This run uses the ASAP7 PDK with modified .lib files. The gates' delay, capacitance and power values were changed, so the results differ from those of the original ASAP7. The other PDK files (.lef, .gds, wire RC) are unchanged.

File: src/rtl/mat_mul_seq_if.sv
// Stream and datapath signals of the mat_mul sequencer.
// The slave modport is the sequencer's view. The master modport is the system side.
interface mat_mul_seq_if #(
    parameter int unsigned DATA_W = 16,
    parameter int unsigned PROD_W = 32
);
    logic              start;
    logic [DATA_W-1:0] in_data;
    logic              in_valid;
    logic              in_ready;
    logic [DATA_W-1:0] mm_data;
    logic              mm_load;
    logic              mm_done;
    logic [3:0]        mm_address;
    logic [PROD_W-1:0] mm_product;
    logic [PROD_W-1:0] out_data;
    logic [3:0]        out_addr;
    logic              out_valid;
    logic              out_ready;
    logic              busy;
    logic              job_done;
    logic              err;

    modport slave (
        input  start, in_data, in_valid, mm_done, mm_product, out_ready,
        output in_ready, mm_data, mm_load, mm_address, out_data, out_addr, out_valid,
        output busy, job_done, err
    );

    modport master (
        output start, in_data, in_valid, mm_done, mm_product, out_ready,
        input  in_ready, mm_data, mm_load, mm_address, out_data, out_addr, out_valid,
        input  busy, job_done, err
    );
endinterface

File: src/rtl/mat_mul_seq.sv
// Sequencer for the 4x4 mat_mul datapath. It feeds 32 operand words with fixed load pulses,
// waits for done, then streams out the 16 products.
module mat_mul_seq #(
    parameter int unsigned DATA_W       = 16,
    parameter int unsigned PROD_W       = 32,
    parameter int unsigned N_WORDS      = 32,
    parameter int unsigned N_OUT        = 16,
    parameter int unsigned LOAD_HIGH    = 3,
    parameter int unsigned LOAD_GAP     = 2,
    parameter int unsigned ADDR_SETTLE  = 2,
    parameter int unsigned DONE_TIMEOUT = 4096
) (
    input logic          clk,
    input logic          rst_n,
    mat_mul_seq_if.slave bus
);

    localparam int unsigned TW = ($clog2(DONE_TIMEOUT + 1) > 4) ? $clog2(DONE_TIMEOUT + 1) : 4;

    typedef enum logic [3:0] {
        StIdle, StWaitWord, StSetup, StLoadHi, StLoadLo, StWaitDone, StAddr, StOut, StFinish
    } state_e;

    state_e            state_q, state_d;
    logic [TW-1:0]     cnt_q, cnt_d;
    logic [5:0]        word_cnt_q, word_cnt_d;
    logic [3:0]        elem_q, elem_d;
    logic [DATA_W-1:0] mm_data_q, mm_data_d;
    logic [PROD_W-1:0] out_data_q, out_data_d;
    logic [3:0]        out_addr_q, out_addr_d;
    logic              err_q, err_d;

    always_ff @(posedge clk or negedge rst_n) begin
        if (!rst_n) begin
            state_q    <= StIdle;
            cnt_q      <= '0;
            word_cnt_q <= '0;
            elem_q     <= '0;
            mm_data_q  <= '0;
            out_data_q <= '0;
            out_addr_q <= '0;
            err_q      <= 1'b0;
        end else begin
            state_q    <= state_d;
            cnt_q      <= cnt_d;
            word_cnt_q <= word_cnt_d;
            elem_q     <= elem_d;
            mm_data_q  <= mm_data_d;
            out_data_q <= out_data_d;
            out_addr_q <= out_addr_d;
            err_q      <= err_d;
        end
    end

    // cnt_q is zeroed on entry to every timed state, so each compare is against (cycles - 1).
    always_comb begin
        state_d    = state_q;
        cnt_d      = cnt_q;
        word_cnt_d = word_cnt_q;
        elem_d     = elem_q;
        mm_data_d  = mm_data_q;
        out_data_d = out_data_q;
        out_addr_d = out_addr_q;
        err_d      = err_q;
        unique case (state_q)
            StIdle: begin
                if (bus.start) begin
                    err_d      = 1'b0;
                    word_cnt_d = '0;
                    elem_d     = '0;
                    state_d    = StWaitWord;
                end
            end
            StWaitWord: begin
                if (bus.in_valid) begin
                    mm_data_d = bus.in_data;
                    if (word_cnt_q != 6'(N_WORDS)) word_cnt_d = word_cnt_q + 6'd1;
                    state_d = StSetup;
                end
            end
            StSetup: begin
                cnt_d   = '0;
                state_d = StLoadHi;
            end
            StLoadHi: begin
                if (cnt_q == TW'(LOAD_HIGH - 1)) begin
                    cnt_d   = '0;
                    state_d = StLoadLo;
                end else begin
                    cnt_d = cnt_q + TW'(1);
                end
            end
            StLoadLo: begin
                if (cnt_q == TW'(LOAD_GAP - 1)) begin
                    cnt_d   = '0;
                    state_d = (word_cnt_q == 6'(N_WORDS)) ? StWaitDone : StWaitWord;
                end else begin
                    cnt_d = cnt_q + TW'(1);
                end
            end
            StWaitDone: begin
                if (bus.mm_done) begin
                    cnt_d   = '0;
                    elem_d  = '0;
                    state_d = StAddr;
                end else if (cnt_q == TW'(DONE_TIMEOUT - 1)) begin
                    err_d   = 1'b1;
                    state_d = StIdle;
                end else begin
                    cnt_d = cnt_q + TW'(1);
                end
            end
            StAddr: begin
                if (cnt_q == TW'(ADDR_SETTLE - 1)) begin
                    out_data_d = bus.mm_product;
                    out_addr_d = elem_q;
                    state_d    = StOut;
                end else begin
                    cnt_d = cnt_q + TW'(1);
                end
            end
            StOut: begin
                if (bus.out_ready) begin
                    if (elem_q == 4'(N_OUT - 1)) begin
                        state_d = StFinish;
                    end else begin
                        elem_d  = elem_q + 4'd1;
                        cnt_d   = '0;
                        state_d = StAddr;
                    end
                end
            end
            StFinish: state_d = StIdle;
            default:  state_d = StIdle;
        endcase
    end

    assign bus.in_ready   = (state_q == StWaitWord);
    assign bus.mm_data    = mm_data_q;
    assign bus.mm_load    = (state_q == StLoadHi);
    assign bus.mm_address = elem_q;
    assign bus.out_data   = out_data_q;
    assign bus.out_addr   = out_addr_q;
    assign bus.out_valid  = (state_q == StOut);
    assign bus.busy       = (state_q != StIdle);
    assign bus.job_done   = (state_q == StFinish);
    assign bus.err        = err_q;

endmodule

File: src/flat_wrapper.sv
// flat-port wrapper written by rule: the top's interface ports become plain ports
module mat_mul_seq_flat 
#(
    parameter int unsigned DATA_W       = 16,
    parameter int unsigned PROD_W       = 32,
    parameter int unsigned N_WORDS      = 32,
    parameter int unsigned N_OUT        = 16,
    parameter int unsigned LOAD_HIGH    = 3,
    parameter int unsigned LOAD_GAP     = 2,
    parameter int unsigned ADDR_SETTLE  = 2,
    parameter int unsigned DONE_TIMEOUT = 4096
)
  (clk, rst_n, bus_start, bus_in_data, bus_in_valid, bus_mm_done, bus_mm_product, bus_out_ready, bus_in_ready, bus_mm_data, bus_mm_load, bus_mm_address, bus_out_data, bus_out_addr, bus_out_valid, bus_busy, bus_job_done, bus_err);
  mat_mul_seq_if #(.DATA_W(DATA_W), .PROD_W(PROD_W)) bus_i ();
  input logic clk;
  input logic rst_n;
  input wire logic [$bits(bus_i.start)-1:0] bus_start;
  input wire logic [$bits(bus_i.in_data)-1:0] bus_in_data;
  input wire logic [$bits(bus_i.in_valid)-1:0] bus_in_valid;
  input wire logic [$bits(bus_i.mm_done)-1:0] bus_mm_done;
  input wire logic [$bits(bus_i.mm_product)-1:0] bus_mm_product;
  input wire logic [$bits(bus_i.out_ready)-1:0] bus_out_ready;
  output wire logic [$bits(bus_i.in_ready)-1:0] bus_in_ready;
  output wire logic [$bits(bus_i.mm_data)-1:0] bus_mm_data;
  output wire logic [$bits(bus_i.mm_load)-1:0] bus_mm_load;
  output wire logic [$bits(bus_i.mm_address)-1:0] bus_mm_address;
  output wire logic [$bits(bus_i.out_data)-1:0] bus_out_data;
  output wire logic [$bits(bus_i.out_addr)-1:0] bus_out_addr;
  output wire logic [$bits(bus_i.out_valid)-1:0] bus_out_valid;
  output wire logic [$bits(bus_i.busy)-1:0] bus_busy;
  output wire logic [$bits(bus_i.job_done)-1:0] bus_job_done;
  output wire logic [$bits(bus_i.err)-1:0] bus_err;
  assign bus_i.start = bus_start;
  assign bus_i.in_data = bus_in_data;
  assign bus_i.in_valid = bus_in_valid;
  assign bus_i.mm_done = bus_mm_done;
  assign bus_i.mm_product = bus_mm_product;
  assign bus_i.out_ready = bus_out_ready;
  assign bus_in_ready = bus_i.in_ready;
  assign bus_mm_data = bus_i.mm_data;
  assign bus_mm_load = bus_i.mm_load;
  assign bus_mm_address = bus_i.mm_address;
  assign bus_out_data = bus_i.out_data;
  assign bus_out_addr = bus_i.out_addr;
  assign bus_out_valid = bus_i.out_valid;
  assign bus_busy = bus_i.busy;
  assign bus_job_done = bus_i.job_done;
  assign bus_err = bus_i.err;
  mat_mul_seq #(.DATA_W(DATA_W), .PROD_W(PROD_W), .N_WORDS(N_WORDS), .N_OUT(N_OUT), .LOAD_HIGH(LOAD_HIGH), .LOAD_GAP(LOAD_GAP), .ADDR_SETTLE(ADDR_SETTLE), .DONE_TIMEOUT(DONE_TIMEOUT)) u_core (.clk(clk), .rst_n(rst_n), .bus(bus_i));
endmodule
File: config.mk
export PLATFORM = asap7
export DESIGN_NAME = mat_mul_seq_flat
export DESIGN_NICKNAME = d
export VERILOG_FILES = /design/src/rtl/mat_mul_seq_if.sv /design/src/rtl/mat_mul_seq.sv /design/src/flat_wrapper.sv
export SDC_FILE = /design/constraint.sdc
export NUM_CORES = 1
export LEC_CHECK = 0
export BUFFER_PORTS_ARGS = -buffer_cell BUFx4_ASAP7_75t_R
export CORE_ASPECT_RATIO = 0.75
export CORE_MARGIN = 1.5
export CORE_UTILIZATION = 45
export CORNER = WC
export DETAILED_ROUTE_END_ITERATION = 7
export PLACE_DENSITY = 0.74
export SLEW_MARGIN = 20
export SYNTH_ARGS = -nofsm -noshare
export SYNTH_HDL_FRONTEND = slang
export SYNTH_SLANG_ARGS = --single-unit
export WC_NLDM_LIB_FILES = /design/modified/asap7sc7p5t_AO_RVT_SS_nldm_211120.lib /design/modified/asap7sc7p5t_INVBUF_RVT_SS_nldm_220122.lib /design/modified/asap7sc7p5t_OA_RVT_SS_nldm_211120.lib /design/modified/asap7sc7p5t_SIMPLE_RVT_SS_nldm_211120.lib /design/modified/asap7sc7p5t_SEQ_RVT_SS_nldm_220123.lib
File: constraint.sdc
# times in ps, capacitances in fF
create_clock -name clk -period 960 [get_ports clk]
set_input_delay 144 -clock clk [delete_from_list [all_inputs] [get_ports clk]]
set_output_delay 144 -clock clk [all_outputs]
set_load 0.5 [all_outputs]
File: asap7_excerpts/config.mk
# Excerpt of asap7/config.mk
# A value set with ?= is a default, which the design's own settings replace.
export DONT_USE_CELLS          = *x1p*_ASAP7* *xp*_ASAP7*
export DONT_USE_CELLS          += SDF* ICG*
export IO_PLACER_H             ?= M4
export IO_PLACER_V             ?= M5
export MIN_ROUTING_LAYER       ?= M2
export MIN_CLK_ROUTING_LAYER   ?= M4
export MAX_ROUTING_LAYER       ?= M7
File: asap7_excerpts/tech.lef
# Excerpt of asap7/lef/asap7_tech_1x_201209.lef
LAYER M1
  TYPE ROUTING ;
  DIRECTION VERTICAL ;
  PITCH 0.036 ;
  WIDTH 0.018 ;
END M1
LAYER M2
  TYPE ROUTING ;
  DIRECTION HORIZONTAL ;
  WIDTH 0.018 ;
  PITCH 0.045 0.036 ;
END M2
LAYER M3
  TYPE ROUTING ;
  DIRECTION VERTICAL ;
  PITCH 0.036 ;
  WIDTH 0.018 ;
END M3
LAYER M4
  TYPE ROUTING ;
  DIRECTION HORIZONTAL ;
  PITCH 0.048 ;
  WIDTH 0.024 ;
END M4
LAYER M5
  TYPE ROUTING ;
  DIRECTION VERTICAL ;
  PITCH 0.048 ;
  WIDTH 0.024 ;
END M5
LAYER M6
  TYPE ROUTING ;
  DIRECTION HORIZONTAL ;
  PITCH 0.064 ;
  WIDTH 0.032 ;
END M6
LAYER M7
  TYPE ROUTING ;
  DIRECTION VERTICAL ;
  PITCH 0.064 ;
  WIDTH 0.032 ;
  TYPE ROUTING ;
  DIRECTION VERTICAL ;
END M7
# Excerpt of asap7/lef/asap7sc7p5t_28_R_1x_220121a.lef
SITE asap7sc7p5t
  CLASS CORE ;
  SIZE 0.054 BY 0.270 ;
END asap7sc7p5t
File: asap7_excerpts/setRC.tcl
# Excerpt of asap7/setRC.tcl
# kohm/um and fF/um, for estimates until the routed wires are extracted.
set_layer_rc -layer M2 -resistance 4.62311E-02 -capacitance 1.84542E-01
set_layer_rc -layer M3 -resistance 3.63251E-02 -capacitance 1.53955E-01
set_layer_rc -layer M4 -resistance 2.03083E-02 -capacitance 1.89434E-01
set_layer_rc -layer M5 -resistance 1.93005E-02 -capacitance 1.71593E-01
set_layer_rc -layer M6 -resistance 1.18619E-02 -capacitance 1.76146E-01
set_layer_rc -layer M7 -resistance 1.25311E-02 -capacitance 1.47030E-01
set_wire_rc -signal -resistance 3.23151E-02 -capacitance 1.73323E-01
set_wire_rc -clock -resistance 5.13971E-02 -capacitance 1.44549E-01
File: asap7_excerpts/modified/cells.lib
/* modified .lib: these are not the original PDK's values */
/* Excerpt of the modified library that the flow read. It holds, for a selection of cell families,
   the type with the most total area after synthesis of run 1. It also covers part of the worst
   setup path after layout of run 1. Some of that path's arcs have their delay table, with only the
   index points near the path's slews and loads. Where several tables fit an arc's edges, the
   slowest sets its delay; tables that set no delay on this path are left out. The other tables are
   samples, cut to their first index points. Units and nominal conditions, the same in each file,
   are given once. Everything else is left out. */
/* /design/modified/asap7sc7p5t_AO_RVT_SS_nldm_211120.lib (modified) */
library (asap7sc7p5t_AO_RVT_SS_nldm_211120) {
  delay_model : table_lookup;
  capacitive_load_unit (1,ff);
  leakage_power_unit : "1pW";
  time_unit : "1ps";
  voltage_unit : "1V";
  nom_voltage : 0.63;
  lu_table_template (delay_template_7x7_x1) {
    variable_1 : input_net_transition;
    variable_2 : total_output_net_capacitance;
  }
  cell (AO21x1_ASAP7_75t_R) {
    area : 0.08748;
    leakage_power () {
      value : 2489.09;
    }
    pin (Y) {
      direction : output;
      function : "(A1 * A2) + (B)";
      timing () {
        related_pin : "A1";
        timing_sense : positive_unate;
        timing_type : combinational;
        cell_rise (delay_template_7x7_x1) {
          index_1 ("5, 10");
          index_2 ("0.72, 1.44");
          values ( \
            "24.7757, 30.0478", \
            "26.0436, 31.3188" \
          );
        }
      }
    }
    pin (A1) {
      direction : input;
      capacitance : 0.42704;
    }
    pin (A2) {
      direction : input;
      capacitance : 0.438449;
    }
    pin (B) {
      direction : input;
      capacitance : 0.439187;
    }
  }
}
/* /design/modified/asap7sc7p5t_INVBUF_RVT_SS_nldm_220122.lib (modified) */
library (asap7sc7p5t_INVBUF_RVT_SS_nldm_211120) {
  lu_table_template (delay_template_7x7_x1) {
    variable_1 : input_net_transition;
    variable_2 : total_output_net_capacitance;
  }
  cell (BUFx2_ASAP7_75t_R) {
    area : 0.0729;
    leakage_power () {
      value : 3715.22;
    }
    pin (Y) {
      direction : output;
      function : "A";
      timing () {
        related_pin : "A";
        timing_sense : positive_unate;
        timing_type : combinational;
        cell_rise (delay_template_7x7_x1) {
          index_1 ("5, 10, 20");
          index_2 ("1.44, 2.88");
          values ( \
            "37.5869, 45.7454", \
            "40.5085, 48.7034", \
            "46.0414, 54.1624" \
          );
        }
      }
    }
    pin (A) {
      direction : input;
      capacitance : 0.531825;
    }
  }
  cell (INVx1_ASAP7_75t_R) {
    area : 0.04374;
    leakage_power () {
      value : 820.303;
    }
    pin (Y) {
      direction : output;
      function : "!A";
      timing () {
        related_pin : "A";
        timing_sense : negative_unate;
        timing_type : combinational;
        cell_rise (delay_template_7x7_x1) {
          index_1 ("5, 10, 20");
          index_2 ("0.72, 1.44, 2.88");
          values ( \
            "9.14115, 13.4534, 21.9684", \
            "10.7691, 15.1111, 23.6358", \
            "13.9932, 18.4265, 26.9704" \
          );
        }
      }
    }
    pin (A) {
      direction : input;
      capacitance : 0.434075;
    }
  }
}
/* /design/modified/asap7sc7p5t_OA_RVT_SS_nldm_211120.lib (modified) */
library (asap7sc7p5t_OA_RVT_SS_nldm_211120) {
  lu_table_template (delay_template_7x7_x1) {
    variable_1 : input_net_transition;
    variable_2 : total_output_net_capacitance;
  }
  power_lut_template (power_template_7x7_x1) {
    variable_1 : input_transition_time;
    variable_2 : total_output_net_capacitance;
  }
  cell (OA21x2_ASAP7_75t_R) {
    area : 0.10206;
    leakage_power () {
      value : 3194.47;
    }
    pin (Y) {
      direction : output;
      function : "(A1 * B) + (A2 * B)";
      timing () {
        related_pin : "A1";
        timing_sense : positive_unate;
        timing_type : combinational;
        cell_rise (delay_template_7x7_x1) {
          index_1 ("160, 320");
          index_2 ("1.44, 2.88");
          values ( \
            "106.54, 116.376", \
            "137.88, 148.688" \
          );
        }
      }
      internal_power () {
        related_pin : "B";
        when : "(!A1 * A2)";
        rise_power (power_template_7x7_x1) {
          index_1 ("5, 10");
          index_2 ("1.44, 2.88, 5.76");
          values ( \
            "0.0853455, 0.0890946, 0.0925877", \
            "0.0841514, 0.0877684, 0.0913217" \
          );
        }
      }
    }
    pin (A1) {
      direction : input;
      capacitance : 0.410404;
    }
    pin (A2) {
      direction : input;
      capacitance : 0.434339;
    }
    pin (B) {
      direction : input;
      capacitance : 0.425286;
    }
  }
  cell (OA22x2_ASAP7_75t_R) {
    area : 0.1458;
    pin (Y) {
      direction : output;
      function : "(A1 * B1) + (A1 * B2) + (A2 * B1) + (A2 * B2)";
      timing () {
        related_pin : "B2";
        timing_sense : positive_unate;
        timing_type : combinational;
        when : "(A1 * !A2 * !B1)";
        cell_rise (delay_template_7x7_x1) {
          index_1 ("40, 80");
          index_2 ("1.44, 2.88");
          values ( \
            "64.7886, 74.0294", \
            "77.7534, 87.3021" \
          );
        }
      }
    }
    pin (A1) {
      direction : input;
      capacitance : 0.404407;
    }
    pin (A2) {
      direction : input;
      capacitance : 0.434927;
    }
    pin (B1) {
      direction : input;
      capacitance : 0.3686;
    }
    pin (B2) {
      direction : input;
      capacitance : 0.410672;
    }
  }
  cell (OAI22x1_ASAP7_75t_R) {
    area : 0.1458;
    pin (Y) {
      direction : output;
      function : "(!A1 * !A2) + (!B1 * !B2)";
      timing () {
        related_pin : "A2";
        timing_sense : negative_unate;
        timing_type : combinational;
        when : "(!A1 * B1 * !B2)";
        cell_fall (delay_template_7x7_x1) {
          index_1 ("20, 40, 80");
          index_2 ("0.72, 1.44");
          values ( \
            "27.7221, 32.871", \
            "35.9162, 42.7861", \
            "47.1586, 56.6317" \
          );
        }
      }
    }
    pin (A1) {
      direction : input;
      capacitance : 0.789098;
    }
    pin (A2) {
      direction : input;
      capacitance : 0.899832;
    }
    pin (B1) {
      direction : input;
      capacitance : 0.720139;
    }
    pin (B2) {
      direction : input;
      capacitance : 0.830776;
    }
  }
}
/* /design/modified/asap7sc7p5t_SIMPLE_RVT_SS_nldm_211120.lib (modified) */
library (asap7sc7p5t_SIMPLE_RVT_SS_nldm_211120) {
  lu_table_template (delay_template_7x7_x1) {
    variable_1 : input_net_transition;
    variable_2 : total_output_net_capacitance;
  }
  power_lut_template (power_template_7x7_x1) {
    variable_1 : input_transition_time;
    variable_2 : total_output_net_capacitance;
  }
  cell (AND2x2_ASAP7_75t_R) {
    area : 0.08748;
    leakage_power () {
      value : 2823.07;
    }
    pin (Y) {
      direction : output;
      function : "(A * B)";
    }
    pin (A) {
      direction : input;
      capacitance : 0.460921;
    }
    pin (B) {
      direction : input;
      capacitance : 0.5051;
    }
  }
  cell (AND3x1_ASAP7_75t_R) {
    area : 0.08748;
    pin (Y) {
      direction : output;
      function : "(A * B * C)";
      timing () {
        related_pin : "A";
        timing_sense : positive_unate;
        timing_type : combinational;
        cell_rise (delay_template_7x7_x1) {
          index_1 ("40, 80");
          index_2 ("2.88, 5.76, 11.52");
          values ( \
            "92.735, 122.902, 181.801", \
            "107.78, 138.125, 197.1" \
          );
        }
      }
    }
    pin (A) {
      direction : input;
      capacitance : 0.565128;
    }
    pin (B) {
      direction : input;
      capacitance : 0.526467;
    }
    pin (C) {
      direction : input;
      capacitance : 0.525653;
    }
  }
  cell (AND5x1_ASAP7_75t_R) {
    area : 0.11664;
    pin (Y) {
      direction : output;
      function : "(A * B * C * D * E)";
      timing () {
        related_pin : "C";
        timing_sense : positive_unate;
        timing_type : combinational;
        cell_rise (delay_template_7x7_x1) {
          index_1 ("20, 40, 80, 160");
          index_2 ("5.76, 11.52");
          values ( \
            "147.653, 207.71", \
            "153.887, 213.936", \
            "165.597, 225.65", \
            "184.838, 245.72" \
          );
        }
      }
    }
    pin (A) {
      direction : input;
      capacitance : 0.495455;
    }
    pin (B) {
      direction : input;
      capacitance : 0.446079;
    }
    pin (C) {
      direction : input;
      capacitance : 0.444715;
    }
    pin (D) {
      direction : input;
      capacitance : 0.444418;
    }
    pin (E) {
      direction : input;
      capacitance : 0.483579;
    }
  }
  cell (NAND2x1_ASAP7_75t_R) {
    area : 0.08748;
    leakage_power () {
      value : 1376.87;
    }
    pin (Y) {
      direction : output;
      function : "(!A) + (!B)";
      timing () {
        related_pin : "A";
        timing_sense : negative_unate;
        timing_type : combinational;
        cell_rise (delay_template_7x7_x1) {
          index_1 ("5, 10");
          index_2 ("0.72, 1.44, 2.88");
          values ( \
            "15.0962, 19.883, 29.2549", \
            "16.7544, 21.5823, 30.9931" \
          );
        }
      }
      internal_power () {
        related_pin : "B";
        rise_power (power_template_7x7_x1) {
          index_1 ("5, 10");
          index_2 ("0.72, 1.44");
          values ( \
            "0.151737, 0.156483", \
            "0.145505, 0.151448" \
          );
        }
      }
    }
    pin (A) {
      direction : input;
      capacitance : 0.776915;
    }
    pin (B) {
      direction : input;
      capacitance : 0.776533;
    }
  }
  cell (NOR2x1_ASAP7_75t_R) {
    area : 0.08748;
    leakage_power () {
      value : 2407.5;
    }
    pin (Y) {
      direction : output;
      function : "(!A * !B)";
      timing () {
        related_pin : "A";
        timing_sense : negative_unate;
        timing_type : combinational;
        cell_rise (delay_template_7x7_x1) {
          index_1 ("5, 10, 20");
          index_2 ("0.72, 1.44, 2.88");
          values ( \
            "16.4547, 21.9419, 32.7963", \
            "18.3806, 23.9085, 34.8075", \
            "21.7146, 27.2837, 38.2491" \
          );
        }
      }
    }
    pin (A) {
      direction : input;
      capacitance : 0.864989;
    }
    pin (B) {
      direction : input;
      capacitance : 0.879202;
    }
  }
  cell (OR4x1_ASAP7_75t_R) {
    area : 0.10206;
    leakage_power () {
      value : 1642.39;
    }
    pin (Y) {
      direction : output;
      function : "(A) + (B) + (C) + (D)";
      timing () {
        related_pin : "A";
        timing_sense : positive_unate;
        timing_type : combinational;
        cell_rise (delay_template_7x7_x1) {
          index_1 ("5, 10");
          index_2 ("0.72, 1.44, 2.88");
          values ( \
            "28.6131, 35.8563, 49.7324", \
            "31.3946, 38.6391, 52.5909" \
          );
        }
      }
    }
    pin (A) {
      direction : input;
      capacitance : 0.415491;
    }
    pin (B) {
      direction : input;
      capacitance : 0.38241;
    }
    pin (C) {
      direction : input;
      capacitance : 0.37939;
    }
    pin (D) {
      direction : input;
      capacitance : 0.39371;
    }
  }
  cell (TIEHIx1_ASAP7_75t_R) {
    area : 0.04374;
    leakage_power () {
      value : 1.35422;
    }
    pin (H) {
      direction : output;
      function : "1";
    }
  }
  cell (XNOR2x2_ASAP7_75t_R) {
    area : 0.16038;
    leakage_power () {
      value : 5051.14;
    }
    pin (Y) {
      direction : output;
      function : "(A * B) + (!A * !B)";
      timing () {
        related_pin : "A";
        timing_sense : positive_unate;
        timing_type : combinational;
        when : "B";
        cell_rise (delay_template_7x7_x1) {
          index_1 ("5, 10");
          index_2 ("1.44, 2.88");
          values ( \
            "50.2724, 59.5502", \
            "52.3587, 61.6398" \
          );
        }
      }
    }
    pin (A) {
      direction : input;
      capacitance : 0.748819;
    }
    pin (B) {
      direction : input;
      capacitance : 0.712797;
    }
  }
}
/* /design/modified/asap7sc7p5t_SEQ_RVT_SS_nldm_220123.lib (modified) */
library (asap7sc7p5t_SEQ_RVT_SS_nldm_220123) {
  lu_table_template (delay_template_7x7) {
    variable_1 : input_net_transition;
    variable_2 : total_output_net_capacitance;
  }
  power_lut_template (passive_power_template_7x1) {
    variable_1 : input_transition_time;
  }
  cell (DFFASRHQNx1_ASAP7_75t_R) {
    area : 0.37908;
    leakage_power () {
      value : 6407.02;
    }
    pin (QN) {
      direction : output;
      function : "IQN";
      timing () {
        related_pin : "CLK";
        timing_sense : non_unate;
        timing_type : rising_edge;
        cell_rise (delay_template_7x7) {
          index_1 ("40, 80");
          index_2 ("2.88, 5.76");
          values ( \
            "175.238, 210.954", \
            "192.682, 228.397" \
          );
        }
      }
    }
    pin (CLK) {
      direction : input;
      capacitance : 0.377564;
      internal_power () {
        when : "(!D * !RESETN * !SETN * !QN)";
        rise_power (passive_power_template_7x1) {
          index_1 ("5, 10");
          values ( \
            "0.14222, 0.141166" \
          );
        }
      }
    }
    pin (D) {
      direction : input;
      capacitance : 0.459196;
    }
    pin (RESETN) {
      direction : input;
      capacitance : 0.612502;
    }
    pin (SETN) {
      direction : input;
      capacitance : 0.892977;
    }
    ff (IQN,IQNN) {
      clear : "!SETN";
      clocked_on : "CLK";
      next_state : "!D";
      preset : "!RESETN";
    }
  }
}
(results with the modified .lib)
Use of the excerpt's cells after synthesis of run 1
- cells by type (cell type ; count ; total area (um2)):
    DFFASRHQNx1 ; 80 ; 30.326
    OA21x2 ; 51 ; 5.205
    NAND2x1 ; 52 ; 4.549
    BUFx2 ; 53 ; 3.864
    INVx1 ; 82 ; 3.587
    NOR2x1 ; 33 ; 2.887
    AO21x1 ; 29 ; 2.537
    OAI22x1 ; 11 ; 1.604
    AND2x2 ; 12 ; 1.050
    OR4x1 ; 10 ; 1.021
    AND3x1 ; 9 ; 0.787
    AND5x1 ; 3 ; 0.350
    XNOR2x2 ; 1 ; 0.160
    OA22x2 ; 1 ; 0.146
    TIEHIx1 ; 1 ; 0.044
    other types (20) ; 45 ; 5.132
    all cells ; 473 ; 63.248

Cell delays on the worst setup path of the routed design of run 1
With extracted wires. A load is pins plus wire; the timer also models wire resistance, so a delay can differ from the table's value at that load.
- path kind: register to register
- clock arrival at the launching flip-flop: 156.4 ps
- arc by arc (cell type ; timing arc ; edges ; input wire delay (ps) ; input transition (ps) ; load (fF) ; cell delay (ps)):
    DFFASRHQNx1 ; CLK -> QN ; rise -> rise ; 0.0 ; 57.9 ; 4.58 ; 203.9
    AND5x1 ; C -> Y ; rise -> rise ; 0.3 ; 141.1 ; 1.76 ; 138.1
    AND5x1 ; C -> Y ; rise -> rise ; 0.2 ; 65.9 ; 1.09 ; 112.8
    OA22x2 ; B2 -> Y ; rise -> rise ; 0.1 ; 48.5 ; 2.68 ; 75.5
    AND3x1 ; A -> Y ; rise -> rise ; 0.1 ; 45.2 ; 8.75 ; 154.2
    OA21x2 ; A1 -> Y ; rise -> rise ; 2.2 ; 218.4 ; 1.16 ; 116.0
    OAI22x1 ; A2 -> Y ; rise -> fall ; 0.1 ; 38.1 ; 0.63 ; 34.3
- arrival time: 994.2 ps
- required time: 1102.7 ps
- path slack: 108.4 ps

(results with the modified .lib)
==> flow_metrics.tcl, run 1 <==
set metrics [dict create \
    drv_slew 0 \
    cp-start-kind "register" \
    cts_tree "done" \
    hp-start "bus_in_data[7]" \
    power_uw 330 \
    grt_pass1_vias 4018 \
    cts.repair.resized 0 \
    power_density_nw_per_um2 4140 \
    syn_area_um2 63.2 \
    antenna_left 0 \
    track_usage_pct 7.21 \
    netlist.area_leader.share_pct 47.9 \
    end_kind "register" \
    drtIter0Drc 153 \
    yosysTopAreaCell "DFFASRHQNx1" \
    area_delta_synth_final_pct 26.0 \
    worstMarginPinSlew_ps 235 \
    p_leak_uw 1.27 \
    wl_um 1300 \
    clock_power_share_pct 14.7 \
    start_util_pct 46.3 \
    wl_per_cell_um 1.83 \
    die_w_um 16.7 \
    nNetsFinal 685 \
    fin_setup_tns_ps 0 \
    finalHoldViolCount 0 \
    drive_above_1_share_pct 35.1 \
    viasPerCell 6.36 \
    peakVddDrop_mv 1.07 \
    synth_cell_type_count 35 \
    ff_latch_area_um2 30.3 \
    pwr-share-seq_pct 31.0 \
    m2Wirelength_um 513 \
    dpl-instance-area_um2 76.6 \
    floorplan.io_pins 116 \
    syn_area_per_cell_um2 0.134 \
    hold_path_end "u_core.bus.mm_data[7]" \
    cts.sinks 80 \
    path_class "reg -> reg" \
    cts_buffers 9 \
    post-route-min-period_ps 852 \
    n_antenna_cell 0 \
    grt_pass1_wl_um 2090 \
    die_h_um 13.3 \
    required_ps 1103 \
    drc 0 \
    clock_path_buffers 2 \
    dp_hpwl_um 981 \
    via_count 4519 \
    power.switching_uw 129 \
    rr_startpoint "u_core.cnt_q[9]" \
    firstDrtPassIters 3 \
    outcome "completed" \
    wl_m3_um 560 \
    hold_depth 2 \
    r2r-end "u_core.cnt_q[10]" \
    ys_top_cells_by_area "DFFASRHQNx1 (48%), OA21x2 (8.2%), NAND2x1 (7.2%)" \
    drv_cap 0 \
    rows 37 \
    port_buffers 115 \
    fin_ws_ps 108 \
    ctsHtreeMaxLevel 3 \
    syn_inst 473 \
    min_period_over_period_pct 88.7 \
    fmax_mhz 1170 \
    rr_worst_depth 6 \
    grt_max_degree 73 \
    gp_congestion 0.560 \
    core_um2 136 \
    comb_power_share_pct 54.4 \
    r2r_setup_slack_ps 108 \
    arrival_ps 994 \
    die_area_um2 221 \
    rsz0062_at_grt "false" \
    multiInputGateArea_um2 24.8 \
    route.m4.wl_um 174 \
    synth_seq_area_share_pct 47.9 \
    swShare_pct 39.2 \
    max-slew-margin-rel_pct 26.6 \
    insertion_delay_ps 156 \
    post-cts-setup-buffers 0 \
    clk_pin_slew_worst_paths_ps 60 \
    synth-seq-cells 80 \
    critPathMaxFanout 12 \
    ctsRootBufferMaster "BUFx4" \
    yosysWarnings 1 \
    final_area_um2 79.7 \
    fill_cells 722 \
    final_core_util_pct 58.4 \
    setup_violations 0 \
    fin_worst_skew_ps 10.7 \
    hold_path.class "in -> reg" \
    post-place-ws_ps 121 \
    grt_overflow 0 \
    power.internal_uw 199 \
    hold_buffers 1 \
]
==> power by group through the flow <==
stage                     registers (uW)  clock network (uW)  logic [uW]
after CTS                            102                49.4         181
after global placement               103                   0         177
final                                102                48.4         179
after global routing                 105                52.6         192
after floorplan                     98.7                   0         144
after detailed placement             104                   0         180
==> cells by family (layout without fill, tap and decap cells) <==
group | Yosys count | after routing | synth area share [%]
and+or+nand+nor | 145 | 145 | 21.0
DFF | 80 | 80 | 47.9
AOI/OAI and AO/OA | 105 | 105 | 17.7
buffers and inverters | 140 | 224 | 12.8
other | 1 | 80 | 0.0692
xor gates and xnor gates | 2 | 2 | 0.507
==> routing by layer <==
layer  GRT usage (%)  part of all wire, %
M2              17.9                   40
M3              12.1                   43
M4              3.68                   13
M5              2.12                  3.9
M6                 0                    0
M7                 0                    0
==> placed cells by master (no fill, tap or decap), types with 2 or more instances in the layout <==
cell / instances
BUFx4: 123
INVx1: 82
DFFASRHQNx1: 80
TIEHIx1: 80
NAND2x1: 52
OA21x2: 51
NOR2x1: 33
AO21x1: 29
AND2x2: 12
OAI22x1: 11
OR4x1: 10
OR3x1: 9
AND3x1: 9
OAI21x1: 6
BUFx2: 6
AND4x1: 5
OR2x2: 4
BUFx6f: 4
AND5x1: 3
OA211x2: 3
AO32x1: 2
CKINVDCx5p33: 2
BUFx3: 2
==> worst max-delay path by stage <==
| stage | start | end | slack (ps) | depth (start not counted) |
|---|---|---|---|---|
| global placement | u_core.cnt_q[9] | u_core.cnt_q[9] | 143 | 6 |
| global route | u_core.cnt_q[9] | u_core.cnt_q[10] | 77 | 6 |
| floorplan | u_core.cnt_q[1] | u_core.cnt_q[1] | 151 | 7 |
| CTS | u_core.cnt_q[9] | u_core.cnt_q[10] | 112 | 6 |
| detailed placement | u_core.cnt_q[9] | u_core.cnt_q[10] | 121 | 6 |
| finish | u_core.cnt_q[9] | u_core.cnt_q[10] | 108 | 6 |
==> area by class of cell <==
type,instances,share of cell area (%)
Tap cell,74,2.71
Clock inverter,5,1.48
Tie cell,80,4.39
Sequential cell,80,38.1
Clock buffer,11,1.67
Inverter,82,4.50
Multi-Input combinational cell,252,31.1
Timing Repair Buffer,126,16.1
==> state kept, by name, summed over array words and instances (netlist names) <==
| name | count |
|---|---|
| u_core.state_q | 4 |
| u_core.bus.mm_address | 4 |
| u_core.bus.out_addr | 4 |
| u_core.word_cnt_q | 6 |
| u_core.bus.err | 1 |
| u_core.bus.out_data | 32 |
| u_core.bus.mm_data | 16 |
| u_core.cnt_q | 13 |
==> synth_stat cells, drive strengths merged <==
library cell,instances
OR5,2
OA22,1
OA31,1
DFFASRHQN,80
OA21,51
OAI22,11
OR4,11
NAND2,53
OR3,9
BUF,58
AO32,2
AND2,12
NOR2,33
AO21,29
OR2,5
INV,82
NAND3,1
XNOR2,1
AND4,6
AND3,10
OA211,3
AND5,3
OA222,1
XOR2,1
TIEHI,1
OAI21,6
==> metrics by stage <==
| step | hold slack, ps | std cells |
|---|---|---|
| global placement | 149 | 688 |
| finish | 17.9 | 710 |
| CTS | 11.2 | 705 |
| detailed placement | 146 | 688 |
| floorplan | 98.8 | 552 |
| global route | 0.0736 | 710 |
==> critical path, cell delays in order, from the launching register on <==
cell         delay (ps)
DFFASRHQNx1         204
AND5x1              138
AND5x1              113
OA22x2               76
AND3x1              154
OA21x2              116
OAI22x1              34
Power figures use the tool's default switching activity.
==> inputs of run 2 (changes only) <==
--- a/config.mk
+++ b/config.mk
@@ -5,13 +5,15 @@
 export SDC_FILE = /design/constraint.sdc
 export NUM_CORES = 1
 export LEC_CHECK = 0
+export ABC_AREA = 1
 export BUFFER_PORTS_ARGS = -buffer_cell BUFx4_ASAP7_75t_R
 export CORE_ASPECT_RATIO = 0.75
 export CORE_MARGIN = 1.5
 export CORE_UTILIZATION = 45
 export CORNER = WC
 export DETAILED_ROUTE_END_ITERATION = 7
-export PLACE_DENSITY = 0.74
+export MAX_ROUTING_LAYER = M5
+export PLACE_DENSITY = 0.73
 export SLEW_MARGIN = 20
 export SYNTH_ARGS = -nofsm -noshare
 export SYNTH_HDL_FRONTEND = slang
==> constraint.sdc (replaced) <==
# times in ps, capacitances in fF
create_clock -name clk -period 960 [get_ports clk]
set_input_delay 144 -clock clk [delete_from_list [all_inputs] [get_ports clk]]
set_output_delay 144 -clock clk [all_outputs]
set_load 10 [all_outputs]
(results with the modified .lib)
==> flow_metrics.tcl, run 2 <==
set metrics [dict create \
    syn_area_per_cell_um2 0.134 \
    path_buf_inv 2 \
    fin_worst_skew_ps 10.4 \
    layout_commonest_cell "BUFx4" \
    fin_setup_tns_ps 0 \
    post-place-ws_ps 201 \
    wl_um 1340 \
    grt_pass1_vias 4456 \
    ys.flop_type "DFFASRHQNx1" \
    firstDrtPassIters 3 \
    drtIter0Drc 95 \
    ctsHtreeMaxLevel 3 \
    max-slew-margin-rel_pct 31.4 \
    largest_register_ffs 32 \
    worstPathCellList "NOR2x1 > NAND2x1 > INVx1 > BUFx4" \
    drive_above_1_share_pct 28.1 \
    start_util_pct 46.1 \
    synth-seq-cells 80 \
    critical_path.top_delay_family "flip-flops" \
    synth_cell_type_count 28 \
    synth_seq_area_share_pct 41.4 \
    path_class "reg -> out" \
    power_density_nw_per_um2 4760 \
    cts_tree "done" \
    die_area_um2 249 \
    finalHoldViolCount 0 \
    finalNonFillerCells 802 \
    cts.repair.resized 0 \
    required_ps 816 \
    ys_top_cells_by_count "INVx1 (122), NAND2x1 (93), DFFASRHQNx1 (80), NOR2x1 (42), OA21x2 (35)" \
    synth.most_common_cell "INVx1" \
    min_period_over_period_pct 86.2 \
    cts_buffers 9 \
    p_leak_uw 1.55 \
    drc 0 \
    critPathMaxFanout 6 \
    dp_hpwl_um 1030 \
    via_count 4709 \
    slowest_delay_ps 223 \
    drv_slew 0 \
    ctsRootBufferMaster "BUFx4" \
    syn_inst 548 \
    grt_pass1_wl_um 2180 \
    track_usage_pct 8.70 \
    worstMarginPinSlew_ps 220 \
    die_w_um 17.7 \
    fmax_mhz 1210 \
    core_um2 159 \
    outcome "completed" \
    yosysTopAreaCell "DFFASRHQNx1" \
    nNetsFinal 772 \
    n_antenna_cell 0 \
    grt_overflow 0 \
    syn_area_um2 73.2 \
    post-route-min-period_ps 827 \
    port_buffers 115 \
    netlist.area_leader.share_pct 41.4 \
    antenna_left 0 \
    arrival_ps 683 \
    fin_ws_ps 133 \
    cts.sinks 80 \
    layout_common_cells "BUFx4 (123), INVx1 (122), NAND2x1 (93)" \
    slowest_stage "DFFASRHQNx1" \
    area_delta_synth_final_pct 18.6 \
    viasPerCell 5.87 \
    hold_path.class "in -> async" \
    dpl-instance-area_um2 84.2 \
    post-cts-setup-buffers 0 \
    synthArstFlopShare_pct 100 \
    power_uw 413 \
    setup_violations 0 \
    drv_cap 0 \
    ys_top_cells_by_area "DFFASRHQNx1 (41%), NAND2x1 (11%), INVx1 (7.3%)" \
    rows 40 \
    die_h_um 14.0 \
    dp_cells 781 \
    rsz0062_at_grt "false" \
    peakVddDrop_mv 2.27 \
    cp-start-kind "register" \
    wl_per_cell_um 1.67 \
    final_area_um2 86.8 \
    floorplan.io_pins 116 \
    grt_max_degree 53 \
    fill_cells 819 \
    end_kind "primary output" \
    gp_congestion 0.572 \
    insertion_delay_ps 154 \
    clk_pin_slew_worst_paths_ps 54 \
    clock_path_buffers 2 \
    yosysWarnings 1 \
]
[run 2: tightest hold or removal path: stages]
cell and delay (ps):
BUFx2 29, BUFx2 39, BUFx5 51
[run 2: cell families (layout without fill, tap and decap cells)]
kind of cell	Yosys count	count (layout)	synth area share [%]
AO/OA/AOI/OAI	100	100	14.5
AND/OR/NAND/NOR	186	186	24.8
XOR/XNOR	7	7	1.53
flip-flops	80	80	41.4
buffers and inverters	174	269	17.6
other	1	80	0.0598
[run 2: routing by layer]
metal	wire length, um	up-vias	global-route usage [%]
M1	-	1873	-
M2	598	2530	16.6
M3	548	249	11.2
M4	117	57	2.95
M5	73	0	2.41
M6	0	0	-
M7	0	-	-
[run 2: final cells by class]
type                            instances  area [um^2]  share of cell area (%)
Clock buffer                           11         1.33                    1.53
Clock inverter                          4        0.335                   0.386
Inverter                              127         5.69                    6.55
Multi-Input combinational cell        293         29.9                    34.5
Sequential cell                        80         30.3                    34.9
Tap cell                               80         2.33                    2.69
Tie cell                               80         3.50                    4.03
Timing Repair Buffer                  127         13.3                    15.4
[run 2: stage by stage]
stage	utilization, %	hold slack, ps
finish	54.7	33.7
global route	54.7	19.3
CTS	54.1	34.7
detailed placement	53.1	135
global placement	52.9	135
floorplan	-	98.8
[run 2: power breakdown]
group,switching [uW],internal (uW),leakage [uW]
combinational,186,88.8,1.23
clock,25.0,19.9,0.0521
sequential,19.6,72.4,0.262
[run 2: worst paths after layout]
check	from	endpoint	slack [ps]	depth (start not counted)
worst max-delay path	u_core.state_q[0]	bus_out_valid	133	4
worst min-delay path	rst_n	u_core.bus.out_data[24]	34	3
worst max register to register	u_core.state_q[0]	u_core.bus.out_data[4]	248	8
worst min register to register	u_core.bus.out_addr[2]	u_core.bus.out_addr[2]	134	2
max in group asynchronous	rst_n	u_core.bus.out_data[22]	660	6
min in group clk	bus_mm_product[8]	u_core.bus.out_data[8]	49	2
[run 2: timing repair]
action,in CTS,in global routing
hold buffers,1,1
endpoints found under the hold margin,12,2
setup endpoints to repair,0,0
==> inputs of run 3 (changes only) <==
--- a/config.mk
+++ b/config.mk
@@ -13,8 +13,7 @@
 export CORNER = WC
 export DETAILED_ROUTE_END_ITERATION = 7
 export MAX_ROUTING_LAYER = M5
-export PLACE_DENSITY = 0.73
-export SLEW_MARGIN = 20
+export PLACE_DENSITY = 0.69
 export SYNTH_ARGS = -nofsm -noshare
 export SYNTH_HDL_FRONTEND = slang
 export SYNTH_SLANG_ARGS = --single-unit
(results with the modified .lib)
==> flow_metrics.tcl, run 3 (synthesis gave the netlist of run 2 again) <==
set metrics [dict create \
    cts_buffers 9 \
    hold_path.class "in -> async" \
    grt_pass1_vias 4421 \
    n_antenna_cell 0 \
    power_density_nw_per_um2 4760 \
    drc 0 \
    grt_overflow 0 \
    outcome "completed" \
    pwr-share-seq_pct 22.6 \
    ctsRootBufferMaster "BUFx4" \
    path_class "reg -> out" \
    viasPerCell 5.85 \
    post-route-min-period_ps 849 \
    wl_um 1320 \
    worstMarginPinSlew_ps 248 \
    whs_ps 31.3 \
    fin_worst_skew_ps 11.4 \
    grt_max_degree 58 \
    firstDrtPassIters 3 \
    layout_common_cells "INVx1 (123), BUFx4 (123), NAND2x1 (93)" \
    cts_tree "done" \
    power_uw 407 \
    arrival_ps 705 \
    finalHoldViolCount 0 \
    via_count 4642 \
    antenna_left 0 \
    die_w_um 17.7 \
    end_kind "primary output" \
    track_usage_pct 8.65 \
    peakVddDrop_mv 2.31 \
    min_period_over_period_pct 88.4 \
    fin_setup_tns_ps 0 \
    nNetsFinal 764 \
    final_area_um2 85.6 \
    largest_register_ffs 32 \
    grt_pass1_wl_um 2160 \
    m2Wirelength_um 574 \
    rr_worst_depth 7 \
    rsz0062_at_grt "false" \
    die_area_um2 249 \
    drtIter0Drc 72 \
    ctsHtreeMaxLevel 3 \
    core_um2 159 \
    required_ps 816 \
    swShare_pct 56.2 \
    fmax_mhz 1180 \
    setup_violations 0 \
    die_h_um 14.0 \
    floorplan.io_pins 116 \
    cts.sinks 80 \
    port_buffers 115 \
    dpl-instance-area_um2 83.8 \
    dp_hpwl_um 1020 \
    wl_per_cell_um 1.67 \
    cp-start-kind "register" \
    p_leak_uw 1.48 \
    insertion_delay_ps 154 \
    area_delta_synth_final_pct 17.0 \
    fill_cells 850 \
    clock_power_share_pct 10.0 \
    start_util_pct 46.1 \
    drv_slew 0 \
    critPathMaxFanout 10 \
    route.m4.wl_um 121 \
    rows 40 \
    clock_path_buffers 2 \
    power.switching_uw 229 \
    clk_pin_slew_worst_paths_ps 56 \
    gp_congestion 0.556 \
    max-slew-margin-rel_pct 22.5 \
    power.internal_uw 177 \
    drive_above_1_share_pct 27.2 \
    drv_cap 0 \
    wl_m3_um 556 \
    comb_power_share_pct 67.4 \
    post-cts-setup-buffers 0 \
]
## run 3: changes by cell type in the layout (fill, tap and decap cells not counted), sizes merged
| cell | delta |
|---|---|
| BUF | -9 |
| CKINVDC | +1 |
## run 3: power by group through the flow
stage / sequential [uW] / combinational [uW] / clock, uW
2_1_floorplan: 90.9 / 258 / 0
3_3_place_gp: 93.3 / 274 / 0
3_5_place_dp: 93.5 / 276 / 0
4_1_cts: 92.3 / 277 / 42.4
5_1_grt: 94.4 / 287 / 44.8
6_report: 92.0 / 274 / 40.9
## run 3: path summary, 6_finish.rpt
kind	from	endpoint	slack [ps]
worst min-delay path	rst_n	u_core.bus.out_addr[2]	31
worst max register to register	u_core.state_q[2]	u_core.bus.mm_data[6]	230
worst min register to register	u_core.bus.mm_data[13]	u_core.bus.mm_data[13]	134
max in group asynchronous	rst_n	u_core.cnt_q[8]	625
min in group clk	bus_mm_product[9]	u_core.bus.out_data[9]	50
worst max-delay path	u_core.state_q[2]	bus_in_ready	111
## run 3: per-layer routing
layer / global-route usage (%) / vias to the layer above / part of all wire (%)
M1: - / 1857 / -
M2: 16.3 / 2464 / 43
M3: 11.6 / 259 / 42
M4: 2.63 / 62 / 9.1
M5: 2.29 / 0 / 5.4
M6: - / 0 / 0
M7: - / - / 0
## run 3: stage by stage
stage	utilization (%)	std cells	setup slack (ps)
2_1_floorplan	-	627	333
3_3_place_gp	52.8	778	248
3_5_place_dp	52.8	778	242
4_1_cts	54.0	794	100
5_1_grt	54.0	794	66.2
6_report	54.0	794	111
## run 3: timing repair
action	in CTS	in global routing
resized for setup	0	0
hold endpoints to repair	11	0
endpoints found under the setup margin	0	0
hold buffers	1	0
## run 3: final cells by class
cell class / count / area [um^2] / share of cell area (%)
Clock buffer: 10 / 1.06 / 1.24
Clock inverter: 5 / 0.642 / 0.749
Inverter: 127 / 5.69 / 6.64
Multi-Input combinational cell: 293 / 29.9 / 35.0
Sequential cell: 80 / 30.3 / 35.4
Tap cell: 80 / 2.33 / 2.73
Tie cell: 80 / 3.50 / 4.09
Timing Repair Buffer: 119 / 12.1 / 14.2
## run 3: critical path: stages, from the launching register on
cell         delay [ps]
DFFASRHQNx1         207
NAND2x1              40
INVx1                42
NAND2x1              37
NOR2x1               78
BUFx4               146
